**src/rtl/mem_stage_bus_ctrl.sv**
```systemverilog
// mem_stage_bus_ctrl
//   MEM-stage data-memory access controller. Turns a load/store request into
//   one valid/ready bus transaction, formats the returned load data and holds
//   the pipeline (mem_stall) until the access has completed.
//
// Ports
//   clk, rst          clock (rising edge), synchronous active-high reset
//   mem_re, mem_we    load / store request (both high = store)
//   mem_addr          byte address
//   mem_wdata         store data, right-aligned
//   mem_funct3        RV64 load/store funct3 (width + signedness)
//   kill              squash of the MEM-stage instruction; only blocks new requests
//   mem_rdata         formatted load result (registered)
//   mem_stall         stall request to the pipeline stall/flush unit
//   except_misalign   misaligned access, combinational, only while idle
//   except_access     bus error / timeout, one-cycle pulse in DONE
//   bus_req_*         request channel (valid/ready, 8-byte aligned address,
//                     lane-shifted write data, byte-lane write mask)
//   bus_resp_*        response channel (valid, aligned 8-byte data, error)
module mem_stage_bus_ctrl #(
  parameter int XLEN    = 64,
  parameter int TIMEOUT = 255
) (
  input  logic            clk,
  input  logic            rst,
  input  logic            mem_re,
  input  logic            mem_we,
  input  logic [XLEN-1:0] mem_addr,
  input  logic [XLEN-1:0] mem_wdata,
  input  logic [2:0]      mem_funct3,
  input  logic            kill,
  output logic [XLEN-1:0] mem_rdata,
  output logic            mem_stall,
  output logic            except_misalign,
  output logic            except_access,
  output logic            bus_req_valid,
  input  logic            bus_req_ready,
  output logic            bus_req_we,
  output logic [XLEN-1:0] bus_req_addr,
  output logic [XLEN-1:0] bus_req_wdata,
  output logic [7:0]      bus_req_wmask,
  input  logic            bus_resp_valid,
  input  logic [XLEN-1:0] bus_resp_rdata,
  input  logic            bus_resp_err
);

  typedef enum logic [1:0] {IDLE, REQ, WAIT, DONE} state_e;

  state_e            state_q, state_d;
  logic [XLEN-1:3]   addr_q;
  logic [2:0]        off_q;
  logic [2:0]        funct3_q;
  logic              we_q;
  logic [XLEN-1:0]   wdata_q;
  logic [7:0]        wmask_q;
  logic [XLEN-1:0]   rdata_q;
  logic [7:0]        cnt_q;
  logic              fault_q;

  logic              access;
  logic [2:0]        off;
  logic [3:0]        size;
  logic [2:0]        amask;
  logic              aligned;
  logic [7:0]        wmask;
  logic [XLEN-1:0]   wdata_sh;
  logic [XLEN-1:0]   ld_sh;
  logic [XLEN-1:0]   ld_fmt;
  logic              launch, accept, take_resp, time_out;

  assign off    = mem_addr[2:0];
  assign access = (mem_re | mem_we) & ~kill;

  // Access size in bytes. Unused store encodings (bit2 set) and 111 fall
  // back to a full doubleword.
  always_comb begin
    size = 4'd8;
    case (mem_funct3)
      3'b000, 3'b100: size = 4'd1;
      3'b001, 3'b101: size = 4'd2;
      3'b010, 3'b110: size = 4'd4;
      default:        size = 4'd8;
    endcase
    if (mem_we && mem_funct3[2]) size = 4'd8;
  end

  // size-1 is 0/1/3/7, so alignment is just the low offset bits under it.
  assign amask    = 3'(size - 4'd1);
  assign aligned  = (off & amask) == 3'd0;
  assign wmask    = mem_we ? (8'((9'd1 << size) - 9'd1) << off) : 8'd0;
  assign wdata_sh = mem_wdata << {off, 3'b000};

  // Load formatting works on the latched offset/funct3 of the in-flight access.
  assign ld_sh = bus_resp_rdata >> {off_q, 3'b000};
  always_comb begin
    ld_fmt = ld_sh;
    case (funct3_q)
      3'b000:  ld_fmt = {{(XLEN-8){ld_sh[7]}},   ld_sh[7:0]};
      3'b001:  ld_fmt = {{(XLEN-16){ld_sh[15]}}, ld_sh[15:0]};
      3'b010:  ld_fmt = {{(XLEN-32){ld_sh[31]}}, ld_sh[31:0]};
      3'b100:  ld_fmt = {{(XLEN-8){1'b0}},       ld_sh[7:0]};
      3'b101:  ld_fmt = {{(XLEN-16){1'b0}},      ld_sh[15:0]};
      3'b110:  ld_fmt = {{(XLEN-32){1'b0}},      ld_sh[31:0]};
      default: ld_fmt = ld_sh;
    endcase
  end

  // Next state and control strobes.
  always_comb begin
    state_d         = state_q;
    mem_stall       = 1'b0;
    except_misalign = 1'b0;
    launch          = 1'b0;
    accept          = 1'b0;
    take_resp       = 1'b0;
    time_out        = 1'b0;
    case (state_q)
      IDLE: begin
        if (access) begin
          if (aligned) begin
            launch    = 1'b1;
            mem_stall = 1'b1;
            state_d   = REQ;
          end else begin
            except_misalign = 1'b1;
          end
        end
      end
      REQ: begin
        mem_stall = 1'b1;
        if (bus_req_ready) begin
          accept  = 1'b1;
          state_d = WAIT;
        end
      end
      WAIT: begin
        mem_stall = 1'b1;
        if (bus_resp_valid) begin
          take_resp = 1'b1;
          state_d   = DONE;
        end else if (cnt_q == 8'(TIMEOUT - 1)) begin
          // cnt_q counts WAIT cycles already spent, so this is cycle TIMEOUT.
          time_out = 1'b1;
          state_d  = DONE;
        end
      end
      // One unstalled cycle lets the instruction leave MEM; going straight to
      // IDLE with the request still present would reissue it.
      DONE:    state_d = IDLE;
      default: state_d = IDLE;
    endcase
    // Idle-path outputs are forced low while reset is held.
    if (rst) begin
      mem_stall       = 1'b0;
      except_misalign = 1'b0;
    end
  end

  always_ff @(posedge clk) begin
    if (rst) begin
      state_q  <= IDLE;
      addr_q   <= '0;
      off_q    <= '0;
      funct3_q <= '0;
      we_q     <= 1'b0;
      wdata_q  <= '0;
      wmask_q  <= '0;
      rdata_q  <= '0;
      cnt_q    <= '0;
      fault_q  <= 1'b0;
    end else begin
      state_q <= state_d;
      if (launch) begin
        addr_q   <= mem_addr[XLEN-1:3];
        off_q    <= off;
        funct3_q <= mem_funct3;
        we_q     <= mem_we;
        wdata_q  <= wdata_sh;
        wmask_q  <= wmask;
        fault_q  <= 1'b0;
      end
      if (accept)                cnt_q <= '0;
      else if (state_q == WAIT)  cnt_q <= cnt_q + 8'd1;
      if (take_resp) begin
        if (bus_resp_err) begin
          fault_q <= 1'b1;
          rdata_q <= '0;
        end else if (!we_q) begin
          rdata_q <= ld_fmt;
        end
      end
      if (time_out) fault_q <= 1'b1;
    end
  end

  assign mem_rdata     = rdata_q;
  assign except_access = (state_q == DONE) & fault_q;
  assign bus_req_valid = (state_q == REQ);
  assign bus_req_we    = we_q;
  assign bus_req_addr  = {addr_q, 3'b000};
  assign bus_req_wdata = wdata_q;
  assign bus_req_wmask = wmask_q;

endmodule
```
**config.mk**
```make
export PLATFORM = ihp-sg13g2
export DESIGN_NAME = mem_stage_bus_ctrl
export DESIGN_NICKNAME = d
export VERILOG_FILES = /design/src/rtl/mem_stage_bus_ctrl.sv
export SDC_FILE = /design/constraint.sdc
export NUM_CORES = 1
export LEC_CHECK = 0
export ABC_CLOCK_PERIOD_IN_PS = 3000
export BUFFER_PORTS_ARGS = -buffer_cell sg13g2_buf_2
export CORE_MARGIN = 20
export CORE_UTILIZATION = 30
export CTS_CLUSTER_DIAMETER = 40
export CTS_CLUSTER_SIZE = 7
export DETAILED_ROUTE_END_ITERATION = 16
export PLACE_DENSITY = 0.56
export SLEW_MARGIN = 40
export SYNTH_ARGS = -nofsm -noshare
export SYNTH_HDL_FRONTEND = slang
export SYNTH_SLANG_ARGS = --single-unit
export TNS_END_PERCENT = 1
```
**constraint.sdc**
```tcl
create_clock -name clk -period 3 [get_ports clk]
set_input_delay 0.6 -clock clk [delete_from_list [all_inputs] [get_ports clk]]
set_output_delay 0.6 -clock clk [all_outputs]
set_load 0.05 [all_outputs]
```
**ihp-sg13g2_excerpts/config.mk**
```make
# Some lines of ihp-sg13g2/config.mk
# A value set with ?= is a default, which the design's own settings replace.
export DONT_USE_CELLS += \
sg13g2_lgcp_1 \
sg13g2_sighold \
sg13g2_slgcp_1 \
sg13g2_dfrbp_2
export IO_PLACER_V ?= Metal2
export IO_PLACER_H ?= Metal3
export CORE_MARGIN ?= 17.5
export PLACE_DENSITY ?= 0.65
export MIN_ROUTING_LAYER    ?= Metal2
export MAX_ROUTING_LAYER    ?= Metal5
```
**ihp-sg13g2_excerpts/tech.lef**
```lef
# Some lines of ihp-sg13g2/lef/sg13g2_tech.lef
LAYER Metal2
  TYPE ROUTING ;
  DIRECTION VERTICAL ;
  PITCH 0.48 ;
  WIDTH 0.20 ;
END Metal2
LAYER Metal3
  TYPE ROUTING ;
  DIRECTION HORIZONTAL ;
  PITCH 0.42 ;
  WIDTH 0.20 ;
END Metal3
LAYER Metal4
  TYPE ROUTING ;
  DIRECTION VERTICAL ;
  PITCH 0.48 ;
  WIDTH 0.20 ;
END Metal4
LAYER Metal5
  TYPE ROUTING ;
  DIRECTION HORIZONTAL ;
  PITCH 0.42 ;
  WIDTH 0.20 ;
END Metal5
# Some lines of ihp-sg13g2/lef/sg13g2_stdcell.lef
SITE CoreSite
  CLASS CORE ;
  SIZE 0.48 BY 3.78 ;
END CoreSite
```
**ihp-sg13g2_excerpts/setRC.tcl**
```tcl
# Some lines of ihp-sg13g2/setRC.tcl
# kohm/um and pF/um, for estimates until the routed wires are extracted.
set_layer_rc -layer Metal2 -resistance 2.53519E-03 -capacitance 1.69121E-04
set_layer_rc -layer Metal3 -resistance 1.54329E-03 -capacitance 1.82832E-04
set_layer_rc -layer Metal4 -resistance 6.31424E-04 -capacitance 1.66454E-04
set_layer_rc -layer Metal5 -resistance 6.84051E-04 -capacitance 8.57431E-05
set_wire_rc -signal -resistance 2.07259E-03 -capacitance 1.73072E-04
set_wire_rc -clock -resistance 2.48603E-03 -capacitance 1.44812E-04
```
**ihp-sg13g2_excerpts/cells.lib**
```liberty
/* An excerpt, not the whole library; the values are those that the flow read. Cells: for some kinds
   of gate, the type with the most total area after synthesis of the first run. Some cells of the
   worst setup path after synthesis of the first run are included. Some of that path's arcs have
   their delay table, in full. Other cells, attributes and tables are omitted. */
/* ihp-sg13g2/lib/sg13g2_stdcell_typ_1p20V_25C.lib */
library (sg13g2_stdcell_typ_1p20V_25C) {
  delay_model : table_lookup;
  capacitive_load_unit (1,pf);
  leakage_power_unit : "1pW";
  time_unit : "1ns";
  voltage_unit : "1V";
  nom_temperature : 25;
  nom_voltage : 1.2;
  operating_conditions (sg13g2_stdcell_typ_1p20V_25C) {
    process : 1;
    temperature : 25;
    voltage : 1.2;
  }
  lu_table_template (TIMING_DELAY_7x7ds1) {
    variable_1 : input_net_transition;
    variable_2 : total_output_net_capacitance;
  }
  cell (sg13g2_a21oi_2) {
    area : 14.5152;
    pin (Y) {
      direction : "output";
      function : "!((A1*A2)+B1)";
      timing () {
        related_pin : "A2";
        timing_sense : negative_unate;
        timing_type : combinational;
        cell_fall (TIMING_DELAY_7x7ds1) {
          index_1 ("0.0186, 0.0966, 0.174, 0.3294, 0.6408, 1.263, 2.5074");
          index_2 ("0.001, 0.0468, 0.078, 0.1296, 0.216, 0.36, 0.6");
          values ( \
            "0.0407251, 0.137925, 0.202065, 0.307787, 0.48467, 0.778815, 1.269", \
            "0.0687005, 0.175312, 0.239961, 0.345859, 0.522582, 0.817359, 1.30722", \
            "0.0866366, 0.20758, 0.274904, 0.381935, 0.558917, 0.853367, 1.34405", \
            "0.11129, 0.26087, 0.336004, 0.449969, 0.630277, 0.925324, 1.41572", \
            "0.144108, 0.344108, 0.436008, 0.566609, 0.763178, 1.06845, 1.56157", \
            "0.187736, 0.467709, 0.587161, 0.751876, 0.984449, 1.32542, 1.84446", \
            "0.247789, 0.635837, 0.80511, 1.02643, 1.32488, 1.7403, 2.3329" \
          );
        }
      }
    }
    pin (A1) {
      direction : "input";
      capacitance : 0.00581304;
    }
    pin (A2) {
      direction : "input";
      capacitance : 0.00608028;
    }
    pin (B1) {
      direction : "input";
      capacitance : 0.00564011;
    }
  }
  cell (sg13g2_buf_2) {
    area : 9.072;
    pin (X) {
      direction : "output";
      function : "A";
      timing () {
        related_pin : "A";
        timing_sense : positive_unate;
        timing_type : combinational;
        cell_rise (TIMING_DELAY_7x7ds1) {
          index_1 ("0.0186, 0.0966, 0.174, 0.3294, 0.6408, 1.263, 2.5074");
          index_2 ("0.001, 0.0468, 0.078, 0.1296, 0.216, 0.36, 0.6");
          values ( \
            "0.0560683, 0.126202, 0.169967, 0.241918, 0.362315, 0.562233, 0.895548", \
            "0.0935084, 0.164723, 0.20844, 0.280341, 0.400506, 0.601202, 0.934418", \
            "0.117733, 0.190429, 0.234213, 0.306203, 0.42641, 0.626761, 0.960431", \
            "0.152792, 0.229717, 0.272788, 0.344359, 0.46425, 0.664215, 0.997503", \
            "0.200937, 0.287749, 0.330368, 0.401223, 0.520785, 0.719891, 1.05289", \
            "0.26609, 0.368462, 0.411913, 0.48229, 0.601108, 0.800279, 1.13212", \
            "0.354724, 0.48041, 0.528316, 0.600564, 0.719995, 0.917843, 1.24889" \
          );
        }
      }
    }
    pin (A) {
      direction : "input";
      capacitance : 0.00261926;
    }
  }
  cell (sg13g2_dfrbpq_1) {
    area : 48.9888;
    cell_leakage_power : 510.516;
    pin (Q) {
      direction : "output";
      function : "IQ";
    }
    pin (CLK) {
      direction : "input";
      capacitance : 0.00276968;
    }
    pin (D) {
      direction : "input";
      capacitance : 0.00141962;
    }
    pin (RESET_B) {
      direction : "input";
      capacitance : 0.00508666;
    }
    ff (IQ,IQN) {
      clear : "RESET_B'";
      clocked_on : "CLK";
      next_state : "D";
    }
  }
  cell (sg13g2_mux2_1) {
    area : 18.144;
    cell_leakage_power : 246.339;
    pin (X) {
      direction : "output";
      function : "(!S*A0)+(S*A1)";
    }
    pin (A0) {
      direction : "input";
      capacitance : 0.00278055;
    }
    pin (A1) {
      direction : "input";
      capacitance : 0.00288461;
    }
    pin (S) {
      direction : "input";
      capacitance : 0.00505031;
    }
  }
  cell (sg13g2_nand2_1) {
    area : 7.2576;
    cell_leakage_power : 81.2456;
    pin (Y) {
      direction : "output";
      function : "!(A*B)";
    }
    pin (A) {
      direction : "input";
      capacitance : 0.00288593;
    }
    pin (B) {
      direction : "input";
      capacitance : 0.00297812;
    }
  }
}
```
### Yosys cells after proc, flatten, opt, wreduce, memory -nomap -nowiden

Cells that the tools add are included.
W data, S select, Z words.

| storage, ports and cells | value |
|---|---|
| logic and storage cells | 85 |
| memories kept | 0 |
| RAM bits | 0 |
| bits in read-only memories | 0 |
| output and inout bits | 205 |
| register bits | 215 |
| input port bits | 203 |
| latch bits | 0 |

| operators by class | value |
|---|---|
| reduce and logical (&&, ||, !) cells | 12 |
| div/mod/pow operators | 0 |
| shift-type cells | 4 |
| add/subtract/negate cells | 3 |
| equality and inequality tests | 19 |
| mux-type cells | 32 |
| order comparisons | 0 |
| multiply operators | 0 |
| bitwise logic cells | 5 |

Operators by type and width:

| cell | count |
|---|---|
| $pmux W64 S6 | 1 |
| $mux W64 | 2 |
| $shl A64 B6 Y64 | 1 |
| $shr A64 B6 Y64 | 1 |
| $mux W1 | 19 |
| $eq A3 B3 Y1 const B | 6 |
| $pmux W4 S3 | 1 |
| $mux W2 | 5 |
| $reduce_or A2 Y1 | 5 |
| $logic_not A3 Y1 | 3 |
| $add A8 B1 Y8 const B | 1 |
| $eq A8 B8 Y1 const B | 1 |
| $mux W8 | 1 |
| $pmux W2 S4 | 1 |
| $shl A1 B4 Y8 const A | 1 |
| $shl A8 B3 Y8 | 1 |
| $sub A8 B1 Y8 const B | 1 |
| $eq A3 B1 Y1 const B | 2 |
| $eq A3 B2 Y1 const B | 2 |
| $ne A2 B2 Y1 const B | 3 |
| $eq A2 B2 Y1 const B | 2 |
| $mux W4 | 1 |
| $reduce_and A4 Y1 | 1 |
| $and A3 B3 Y3 | 1 |
| 11 further kinds | 12 |

### Logic depth before layout (Yosys ltp)

Gate-level depths: netlist of the first run.

| logic depth | value |
|---|---|
| depth in word-level cells | 14 |
| mapped depth | 10 |
| depth with buffers taken out | 5 |

### Worst setup path before layout of the first run

OpenSTA, ideal clock, no wires.

| path | value |
|---|---|
| path kind | in2out |
| from | in mem_funct3[2] |
| to | out except_misalign |
| stages | 5 |
| data required time | 2.400 ns |
| buffers on the path | 1 |
| arrival time | 1.367 ns |
| setup slack | 1.033 ns |
| cells stage by stage | buf_2 a21oi_2 a21oi_1 a21o_1 nor2b_1 |

| on the way | value |
|---|---|
| cells in the longest elaborated chain, start to end | 11 |
| elaborated cells between the ends (all ways) | 19 |
| classes of those cells | add/sub (1); eq/ne (5); mux (6); bitwise (1); reduce/logical (6) |

Ends and longest elaborated chain:

| what | line | source |
|---|---|---|
| start: declaration | 30 | `input logic [2:0] mem_funct3,` |
| $eq A3 B2 Y1 (tied with other cells) | 78 | `case (mem_funct3)` |
| $reduce_or A2 Y1 | 78 |  |
| $pmux W4 S3 | 78 |  |
| $mux W4 * | 84 | `if (mem_we && mem_funct3[2]) size = 4'd8;` |
| $sub A3 B1 Y3 * | 88 | `assign amask = 3'(size - 4'd1);` |
| $and A3 B3 Y3 * | 89 | `assign aligned = (off & amask) == 3'd0;` |
| $logic_not A3 Y1 * | 89 |  |
| $mux W1 * | 120 | `if (aligned) begin` |
| $mux W1 * | 119 | `if (access) begin` |
| $mux W1 * | 117 | `case (state_q)` |
| $mux W1 * | 153 | `if (rst) begin` |
| end: declaration | 34 | `output logic except_misalign,` |

Every way passes the cells marked *; elsewhere a longest branch is shown, timed or not.

### Final worst setup path of the first run

| path | value |
|---|---|
| from | in mem_we |
| to | out except_misalign |

| on the way | value |
|---|---|
| cells in the longest elaborated chain, start to end | 9 |
| elaborated cells between the ends (all ways) | 11 |
| classes of those cells | add/sub (1); mux (5); bitwise (3); reduce/logical (2) |

Ends and longest elaborated chain:

| what | line | source |
|---|---|---|
| start: declaration | 27 | `input logic mem_we,` |
| $logic_and A1 B1 Y1 | 84 |  |
| $mux W4 | 84 |  |
| $sub A3 B1 Y3 | 88 |  |
| $and A3 B3 Y3 | 89 |  |
| $logic_not A3 Y1 | 89 |  |
| $mux W1 | 120 |  |
| $mux W1 * | 119 |  |
| $mux W1 * | 117 |  |
| $mux W1 * | 153 |  |

Marks and branches as above.

### The excerpt's cells in the synthesized netlist of the first run

Instances and area:

| cell | count | area (µm²) |
|---|---|---|
| dfrbpq_1 | 215 | 10,532.6 |
| mux2_1 | 142 | 2,576.4 |
| nand2_1 | 188 | 1,364.4 |
| buf_2 | 48 | 435.5 |
| a21oi_2 | 1 | 14.5 |
| other types (34) | 822 | 9,250.8 |
| all cells | 1,416 | 24,174.2 |

### Worst setup path after synthesis of the first run, arc by arc

OpenSTA, ideal clock, no wires.

| launch | value |
|---|---|
| path kind | in2out |
| input arrival | 0.6000 ns |

Arcs:

| cell | arc | edge in and out | input transition (ns) | fanout | load (pF) | arc delay (ns) |
|---|---|---|---|---|---|---|
| buf_2 | A -> X | rise -> rise | 0.0000 | 8 | 0.0265 | 0.0861 |
| a21oi_2 | A2 -> Y | rise -> fall | 0.0642 | 6 | 0.0174 | 0.0938 |
| a21oi_1 | A2 -> Y | fall -> rise | 0.0724 | 2 | 0.0084 | 0.1190 |
| a21o_1 | B1 -> X | rise -> rise | 0.1007 | 2 | 0.0058 | 0.1025 |
| nor2b_1 | B_N -> Y | rise -> rise | 0.0398 | 1 | 0.0500 | 0.3656 |

| end of the path | value |
|---|---|
| arrival time | 1.3669 ns |
| data required time | 2.4000 ns |
| setup slack | 1.0331 ns |

==> results of run 1 <==
==> metal layers <==
layer | global-route usage, % | routed length, um | vias to the layer above | share of wire (%)
Metal5 | 0 | 0 | - | 0
Metal4 | 0 | 1650 | 0 | 2.3
Metal3 | 15.6 | 35600 | 267 | 49
Metal2 | 20.3 | 35500 | 5944 | 49
Metal1 | - | - | 6560 | -
==> how the worst max path moves through the flow <==
stage	from	end	slack (ps)	cells past startpoint
3_5_place_dp	mem_we	addr_q[11]	680	11
5_1_grt	mem_we	except_misalign	720	7
6_report	mem_we	except_misalign	830	7
3_3_place_gp	mem_addr[0]	bus_req_wdata[62]	760	10
2_1_floorplan	mem_funct3[2]	except_misalign	1030	5
4_1_cts	mem_we	except_misalign	810	7
==> area by class of cell <==
type	instances	area, sq um	share of cell area (%)
clock inverters	30	200	0.600
flip-flops and latches	215	10500	31.7
clock buffers	89	3860	11.6
multi-input cells	1026	11900	35.9
tie cells	218	1580	4.76
repair buffers	581	4970	14.9
inverters	30	171	0.513
==> registers in the layout (all words and copies together), names as in the netlist, 2 cells and up <==
signal	flops
mem_rdata	64
state_q	2
funct3_q	3
addr_q	61
cnt_q	8
bus_req_wmask	8
off_q	3
bus_req_wdata	64
==> worst register-to-register path: cells and delay by family, from the launching register on <==
kind                   cells  stage delay [ps]
and+or+nand+nor            1               70
buffers and inverters      5             1070
AOI/OAI and AO/OA          1              110
DFF                        1              200
muxes                      3              530
==> cell families after synthesis <==
kind of cell	after synthesis
AND/OR/NAND/NOR	503
AO/OA/AOI/OAI	334
multiplexers	181
buffers and inverters	173
other	2
flip-flops	215
XOR/XNOR	8
==> report_power, final <==
group          total (mW)  switching, mW  internal, mW
Clock                5.56           1.42          4.14
Combinational       0.984          0.581         0.402
Sequential           4.03         0.0357          3.99
==> layout by cell type (no fill, tap or decap), types with 44 or more instances in the layout <==
master	n
dfrbpq_1	215
inv_1	44
buf_16	81
mux2_1	142
and2_1	48
nand2_1	188
nor2_1	48
buf_2	410
buf_1	170
o21ai_1	53
a22oi_1	70
a221oi_1	64
a21oi_1	136
tiehi	215
nand2b_1	104
==> synthesized netlist by cell type, types with 29 or more instances <==
cell type and n:
a21oi_1 136, a221oi_1 64, a22oi_1 70, and2_1 48, buf_1 69, buf_2 48
dfrbpq_1 215, mux2_1 142, mux4_1 38, nand2_1 188, nand2b_1 104, nor2_1 48
nor2b_1 29, nor3_1 34, o21ai_1 53
==> stage by stage <==
step / power [mW] / hold WS (ps) / util, %
global route: 10.9 / 311 / 41.9
global placement: 5.02 / 288 / 36.8
CTS: 10.6 / 293 / 41.9
finish: 10.6 / 293 / 41.9
detailed placement: 5.03 / 288 / 36.8
floorplan: 4.73 / 277 / -
==> results_dict.tcl, run 1 <==
set metrics [dict create \
    fmax_ghz 0.461 \
    hold_class "reg -> reg" \
    fin_cells 2189 \
    synth_area_per_cell_sq_um 17.1 \
    drv_fanout 1 \
    grt_max_degree 17 \
    dieArea_sq_um 105000 \
    ys_seq_area_share_pct 43.6 \
    period_needed_ps 2170 \
    clockBufferDepth 3 \
    worst-r2r-setup-slack_ps 890 \
    start_util_pct 30.5 \
    crit_arrival_ps 1570 \
    htreeDepth 4 \
    drt_iter0_drc 741 \
    synth_seq_cells 215 \
    nNetsFinal 2351 \
    r2r-end "mem_rdata[21]" \
    core.rowCount 74 \
    yosys.area_share.simple_pct 17.5 \
    first_pass_iters 4 \
    start_kind "input port" \
    synth_comb_area_leader "simple AND/OR/NAND/NOR gates" \
    num_io_pins 408 \
    vias 12771 \
    fin_crit_sh_pct 72.3 \
    slew_viol_final 0 \
    crit_path_end_kind "output pin" \
    worstPathCellList "buf_2, buf_1, a21oi_1, o21ai_1, a21o_1, nor2b_1, buf_2" \
    area_delta_synth_final_pct 37.6 \
    ys_warn_count 1 \
    cp_slowest_cell "buf_2" \
    failed_checks "max-fanout violations" \
    ir_drop_mv 7.23 \
    powerDensity_nw_per_um2 318 \
    nFillCells 4921 \
    critPathTopFamily "buffers and inverters" \
    wl_per_cell_um 33.2 \
    hold_viol_final 0 \
    p_leak_nw 3090 \
    min_path_cells 2 \
    synth_area_leaders "dfrbpq_1 44%, mux2_1 11%, mux4_1 6.0%, nand2_1 5.6%, a21oi_1 5.1%" \
    gp_congestion 0.613 \
    synth_mux_area_share_pct 16.7 \
    fin_ws_ps 832 \
    synth.distinct_cells 39 \
    outcome "finished with violations" \
    synth_cells 1416 \
    hp-start "bus_req_wdata[4]" \
    finish.instance_area_sq_um 33300 \
    cts_resized 0 \
    crit_type "in -> out" \
    reg2reg_depth 10 \
    grt_setup_unrepaired "false" \
    cts_sinks 215 \
    wl_um 72700 \
    cap_violations 0 \
    vias_per_cell 5.83 \
    track_usage_pct 8.88 \
    ys.flop_type "dfrbpq_1" \
    synth_top_cell_area_share_pct 43.6 \
    post-cts-setup-buffer-count 0 \
    dp_hpwl_um 60600 \
    maxSlewHeadroom_pct 80.1 \
    grt_pass1_vias 13476 \
    clk_pin_slew_ps 20 \
    synth_compound_area_share_pct 14.7 \
    slowest_delay_ps 190 \
    pre_cts_slack_ps 678 \
    synth_top_cell_by_area "dfrbpq_1" \
    clk_latency_ps 310 \
    dp_cells 2070 \
    fin_setup_tns_ps 0 \
    root_buffer "buf_16" \
    cp_max_fo 8 \
    die_w_um 324 \
    placed_cell_area_sq_um 29200 \
    ant_nets 0 \
    fp.dieH_um 324 \
    antenna_found_initial 0 \
    taps 0 \
    worstMarginPinSlew_ps 499 \
    cp_num_buf_inv 3 \
    drc_errors 0 \
    coreArea_sq_um 79400 \
    antenna_cells 0 \
    setup_viol 0 \
    fin_skew_ps 5.81 \
    synth_xor_area_share_pct 0.480 \
    postCtsHoldBufs 0 \
    cts_tree "done" \
    worstPathRequired_ps 2400 \
    drive_gt1_share_pct 23.9 \
    overflow 0 \
    netlist_area_sq_um 24200 \
    min_to "bus_req_wdata[4]" \
    grt_pass1_wl_um 105000 \
    cpMostUsedCell "buf_2" \
    port_buffers 404 \
    cts_buffers 76 \
    r2r-start "off_q[1]" \
]
(Power assumes the default switching activity.)
==> run 2, diff against run 1 <==
Settings changed: ABC_CLOCK_PERIOD_IN_PS 3000 to 2300.
Clock period 3 ns to 2.3 ns, I/O delays scaled along.
==> run 2 against run 1 <==
The run still ends with max-fanout violations unresolved. Clock skew up 1.8 ps. Routed wire length about the same. Combinational power up 32%. Worst setup slack worse by 450 ps. Sequential share of layout area down 0.17 points. Via count up 0.89%. Critical path type is now reg -> reg. Critical endpoint is now mem_rdata[61]. Largest cell class unchanged. Largest power group unchanged.
==> results_dict.tcl, run 2 (synthesis results as in run 1) <==
set metrics [dict create \
    nNetsFinal 2365 \
    ir_drop_mv 6.81 \
    fin_skew_ps 7.64 \
    wl_um 72700 \
    dieArea_sq_um 105000 \
    dp_hpwl_um 60300 \
    worst-r2r-setup-slack_ps 380 \
    fp.dieH_um 324 \
    timing.hold.ws_ps 292 \
    reg2reg_depth 5 \
    gp_congestion 0.609 \
    p_leak_nw 3090 \
    core.rowCount 74 \
    hp-start "bus_req_wdata[9]" \
    first_pass_iters 5 \
    start_util_pct 30.5 \
    maxSlewHeadroom_pct 71.7 \
    cts_resized 0 \
    cts_buffers 77 \
    cts_tree "done" \
    track_usage_pct 8.81 \
    outcome "finished with violations" \
    worstMarginPinSlew_ps 710 \
    coreArea_sq_um 79400 \
    start_kind "register" \
    min_path_cells 2 \
    worstPathRequired_ps 2460 \
    fin_ws_ps 383 \
    clk_latency_ps 300 \
    min_to "bus_req_wdata[9]" \
    ant_nets 0 \
    placed_cell_area_sq_um 29300 \
    nFillCells 4881 \
    clk_pin_slew_ps 20 \
    drt_iter0_drc 652 \
    htreeDepth 4 \
    overflow 0 \
    drv_fanout 1 \
    cts_sinks 215 \
    fin_setup_tns_ps 0 \
    root_buffer "buf_16" \
    grt_pass1_wl_um 104000 \
    cp_max_fo 8 \
    r2r-end "mem_rdata[61]" \
    fin_crit_sh_pct 83.3 \
    antenna_found_initial 0 \
    cap_violations 0 \
    r2r-start "off_q[0]" \
    period_needed_ps 1920 \
    hold_viol_final 0 \
    powerDensity_nw_per_um2 415 \
    die_w_um 324 \
    fmax_ghz 0.522 \
    crit_type "reg -> reg" \
    grt_pass1_vias 13529 \
    failed_checks "max-fanout violations" \
    taps 0 \
    grt_max_degree 17 \
    vias_per_cell 5.85 \
    drc_errors 0 \
    final_cell_mix "421 x buf_2, 215 x dfrbpq_1, 215 x tiehi" \
    area_delta_synth_final_pct 38.3 \
    pre_cts_slack_ps 163 \
    vias 12885 \
    port_buffers 404 \
    drive_gt1_share_pct 24.9 \
    final_common_cell "buf_2" \
    post-cts-setup-buffer-count 0 \
    finish.instance_area_sq_um 33400 \
    slew_viol_final 0 \
    clockBufferDepth 3 \
    num_io_pins 408 \
    hold_class "reg -> reg" \
    postCtsHoldBufs 0 \
    crit_arrival_ps 2080 \
    grt_setup_unrepaired "false" \
    setup_viol 0 \
    antenna_cells 0 \
    wl_per_cell_um 33.0 \
    crit_path_end_kind "register" \
]
[run 2: worst max-delay path, stage by stage (launching register included)]
cell,delay (ps)
dfrbpq_1,270
buf_1,230
mux4_1,310
a221oi_1,580
buf_2,280
a221oi_1,100
[run 2: metrics by stage]
stage          std cells  util, %  power [mW]
3_5_place_dp        2083     37.0        6.57
6_report            2204     42.2        13.9
3_3_place_gp        2083     37.0        6.56
2_1_floorplan       1632        -        6.17
5_1_grt             2204     42.2        14.2
4_1_cts             2204     42.2        13.9
[run 2: how the worst max path moves through the flow]
| stage | startpoint | end | slack (ps) | cells after the start |
|---|---|---|---|---|
| 3_5_place_dp | bus_resp_rdata[63] | mem_rdata[61] | 160 | 6 |
| 2_1_floorplan | mem_funct3[2] | except_misalign | 610 | 5 |
| 3_3_place_gp | bus_resp_rdata[63] | mem_rdata[45] | 230 | 6 |
| 6_report | off_q[0] | mem_rdata[61] | 380 | 5 |
| 4_1_cts | off_q[1] | mem_rdata[61] | 330 | 6 |
| 5_1_grt | off_q[1] | mem_rdata[61] | 230 | 6 |
[run 2: power by group]
part | internal [mW] | switching [mW]
registers | 5.21 | 0.0459
clock network | 5.45 | 1.87
logic | 0.536 | 0.760
total | 11.2 | 2.67
[run 2: metal layers]
metal   up-vias  share of wire [%]  wire length (um)  GRT usage, %
Metal5        -              0.019                14             0
Metal4        2                2.8              2060       0.00815
Metal3      280                 49             35600          15.6
Metal1     6587                  -                 -             -
Metal2     6016                 48             35000          20.0
[run 2: area by class of cell]
cell class / count / area (sq um) / share of cell area [%]
clock buffers: 90 / 3890 / 11.6
clock inverters: 31 / 227 / 0.678
inverters: 30 / 171 / 0.510
multi-input cells: 1026 / 11900 / 35.7
flip-flops and latches: 215 / 10500 / 31.5
tie cells: 218 / 1580 / 4.73
repair buffers: 594 / 5100 / 15.2
==> run 3, diff against run 2 <==
Settings changed: ABC_CLOCK_PERIOD_IN_PS 2300 to 1800.
Clock period 2.3 ns to 1.8 ns, I/O delays scaled along.
==> run 3 against run 2 <==
The flow still finishes with violations (max-fanout violations). Sequential power increased by 28%. Largest power group unchanged. Sequential share of layout area decreased by 0.22 points. Design area is 0.70% higher. Largest cell class unchanged. Core utilization up 0.29 points.
==> results_dict.tcl, run 3 (synthesis results as in run 1) <==
set metrics [dict create \
    dieArea_sq_um 105000 \
    taps 0 \
    period_needed_ps 1630 \
    crit_type "in -> out" \
    fin_setup_tns_ps 0 \
    cts_buffers 74 \
    core.rowCount 74 \
    start_kind "input port" \
    slew_viol_final 0 \
    antenna_cells 0 \
    p_leak_nw 3080 \
    die_w_um 324 \
    clockBufferDepth 3 \
    coreArea_sq_um 79400 \
    nNetsFinal 2388 \
    port_buffers 404 \
    vias_per_cell 5.83 \
    dp_hpwl_um 61400 \
    maxSlewHeadroom_pct 84.1 \
    dp_cells 2109 \
    track_usage_pct 8.91 \
    drt_iter0_drc 616 \
    htreeDepth 4 \
    start_util_pct 30.5 \
    fp.dieH_um 324 \
    cts_tree "done" \
    root_buffer "buf_16" \
    ir_drop_mv 11.7 \
    grt_pass1_wl_um 105000 \
    drc_errors 0 \
    fin_ws_ps 169 \
    metal3_wirelength_um 35500 \
    cts_resized 0 \
    post-cts-setup-buffer-count 0 \
    grt_pass1_vias 13565 \
    final_common_cell "buf_2" \
    metal2Wirelength_um 36000 \
    metal4_length_um 1870 \
    worstMarginPinSlew_ps 398 \
    finish.instance_area_sq_um 33700 \
    cp_max_fo 8 \
    cts_sinks 215 \
    clk_latency_ps 310 \
    antenna_found_initial 0 \
    fin_cells 2221 \
    num_io_pins 408 \
    vias 12940 \
    pre_cts_slack_ps 93.0 \
    fmax_ghz 0.613 \
    postCtsHoldBufs 0 \
    placed_cell_area_sq_um 29600 \
    wl_per_cell_um 33.1 \
    setup_viol 0 \
    gp_congestion 0.610 \
    timing.hold.ws_ps 226 \
    fin_crit_sh_pct 90.6 \
    grt_setup_unrepaired "false" \
    crit_arrival_ps 1270 \
    first_pass_iters 5 \
    fin_skew_ps 7.63 \
    hold_viol_final 0 \
    ant_nets 0 \
    wl_um 73500 \
    drv_fanout 1 \
    overflow 0 \
    clk_pin_slew_ps 20 \
    failed_checks "max-fanout violations" \
    powerDensity_nw_per_um2 524 \
    final_cell_mix "433 x buf_2, 215 x dfrbpq_1, 215 x tiehi" \
    grt_max_degree 17 \
    crit_path_end_kind "output pin" \
    outcome "finished with violations" \
    hold_class "in -> reg" \
    worstPathRequired_ps 1440 \
    cap_violations 0 \
    area_delta_synth_final_pct 39.3 \
    drive_gt1_share_pct 25.0 \
]
run 3: cell count changes in the layout (fill, tap and decap cells not counted), sizes merged:
cell / delta
inv: -8
buf: +25
run 3: power breakdown:
part | internal (mW) | switching, mW | total, mW
combinational | 0.704 | 0.977 | 1.68
clock | 6.92 | 2.34 | 9.26
sequential | 6.66 | 0.0600 | 6.72
run 3: worst max-delay path, cell delays in order:
cell and delay [ps]:
buf_2 110, a21oi_2 150, a21oi_1 130, a21o_1 150, o21ai_1 110, and2_1 100, buf_2 150
run 3: cell type report:
| type | instances | area (sq um) |
|---|---|---|
| fillers | 4855 | 45700 |
| flip-flops and latches | 215 | 10500 |
| clock inverters | 23 | 152 |
| repair buffers | 620 | 5410 |
| multi-input cells | 1026 | 11900 |
| clock buffers | 89 | 3880 |
| tie cells | 218 | 1580 |
| inverters | 30 | 171 |
run 3: per-stage QoR:
stage	util, %	power (mW)
after CTS	42.4	17.7
after detailed placement	37.4	8.42
final	42.4	17.7
after global placement	37.4	8.41
after floorplan	-	7.89
after global routing	42.4	18.1
run 3: final timing paths:
kind / startpoint / to / slack, ps / depth (start not counted)
max: mem_funct3[2] / mem_stall / 170 / 7
max reg2reg: off_q[2] / mem_rdata[19] / 230 / 8
min: mem_addr[30] / addr_q[30] / 230 / 3
min reg2reg: bus_req_wdata[25] / bus_req_wdata[25] / 290 / 2
run 3: metal layers:
metal / part of all wire [%] / global-route usage (%)
Metal2: 49 / 20.4
Metal3: 48 / 15.6
Metal4: 2.5 / 0.0693
Metal5: 0.12 / 0
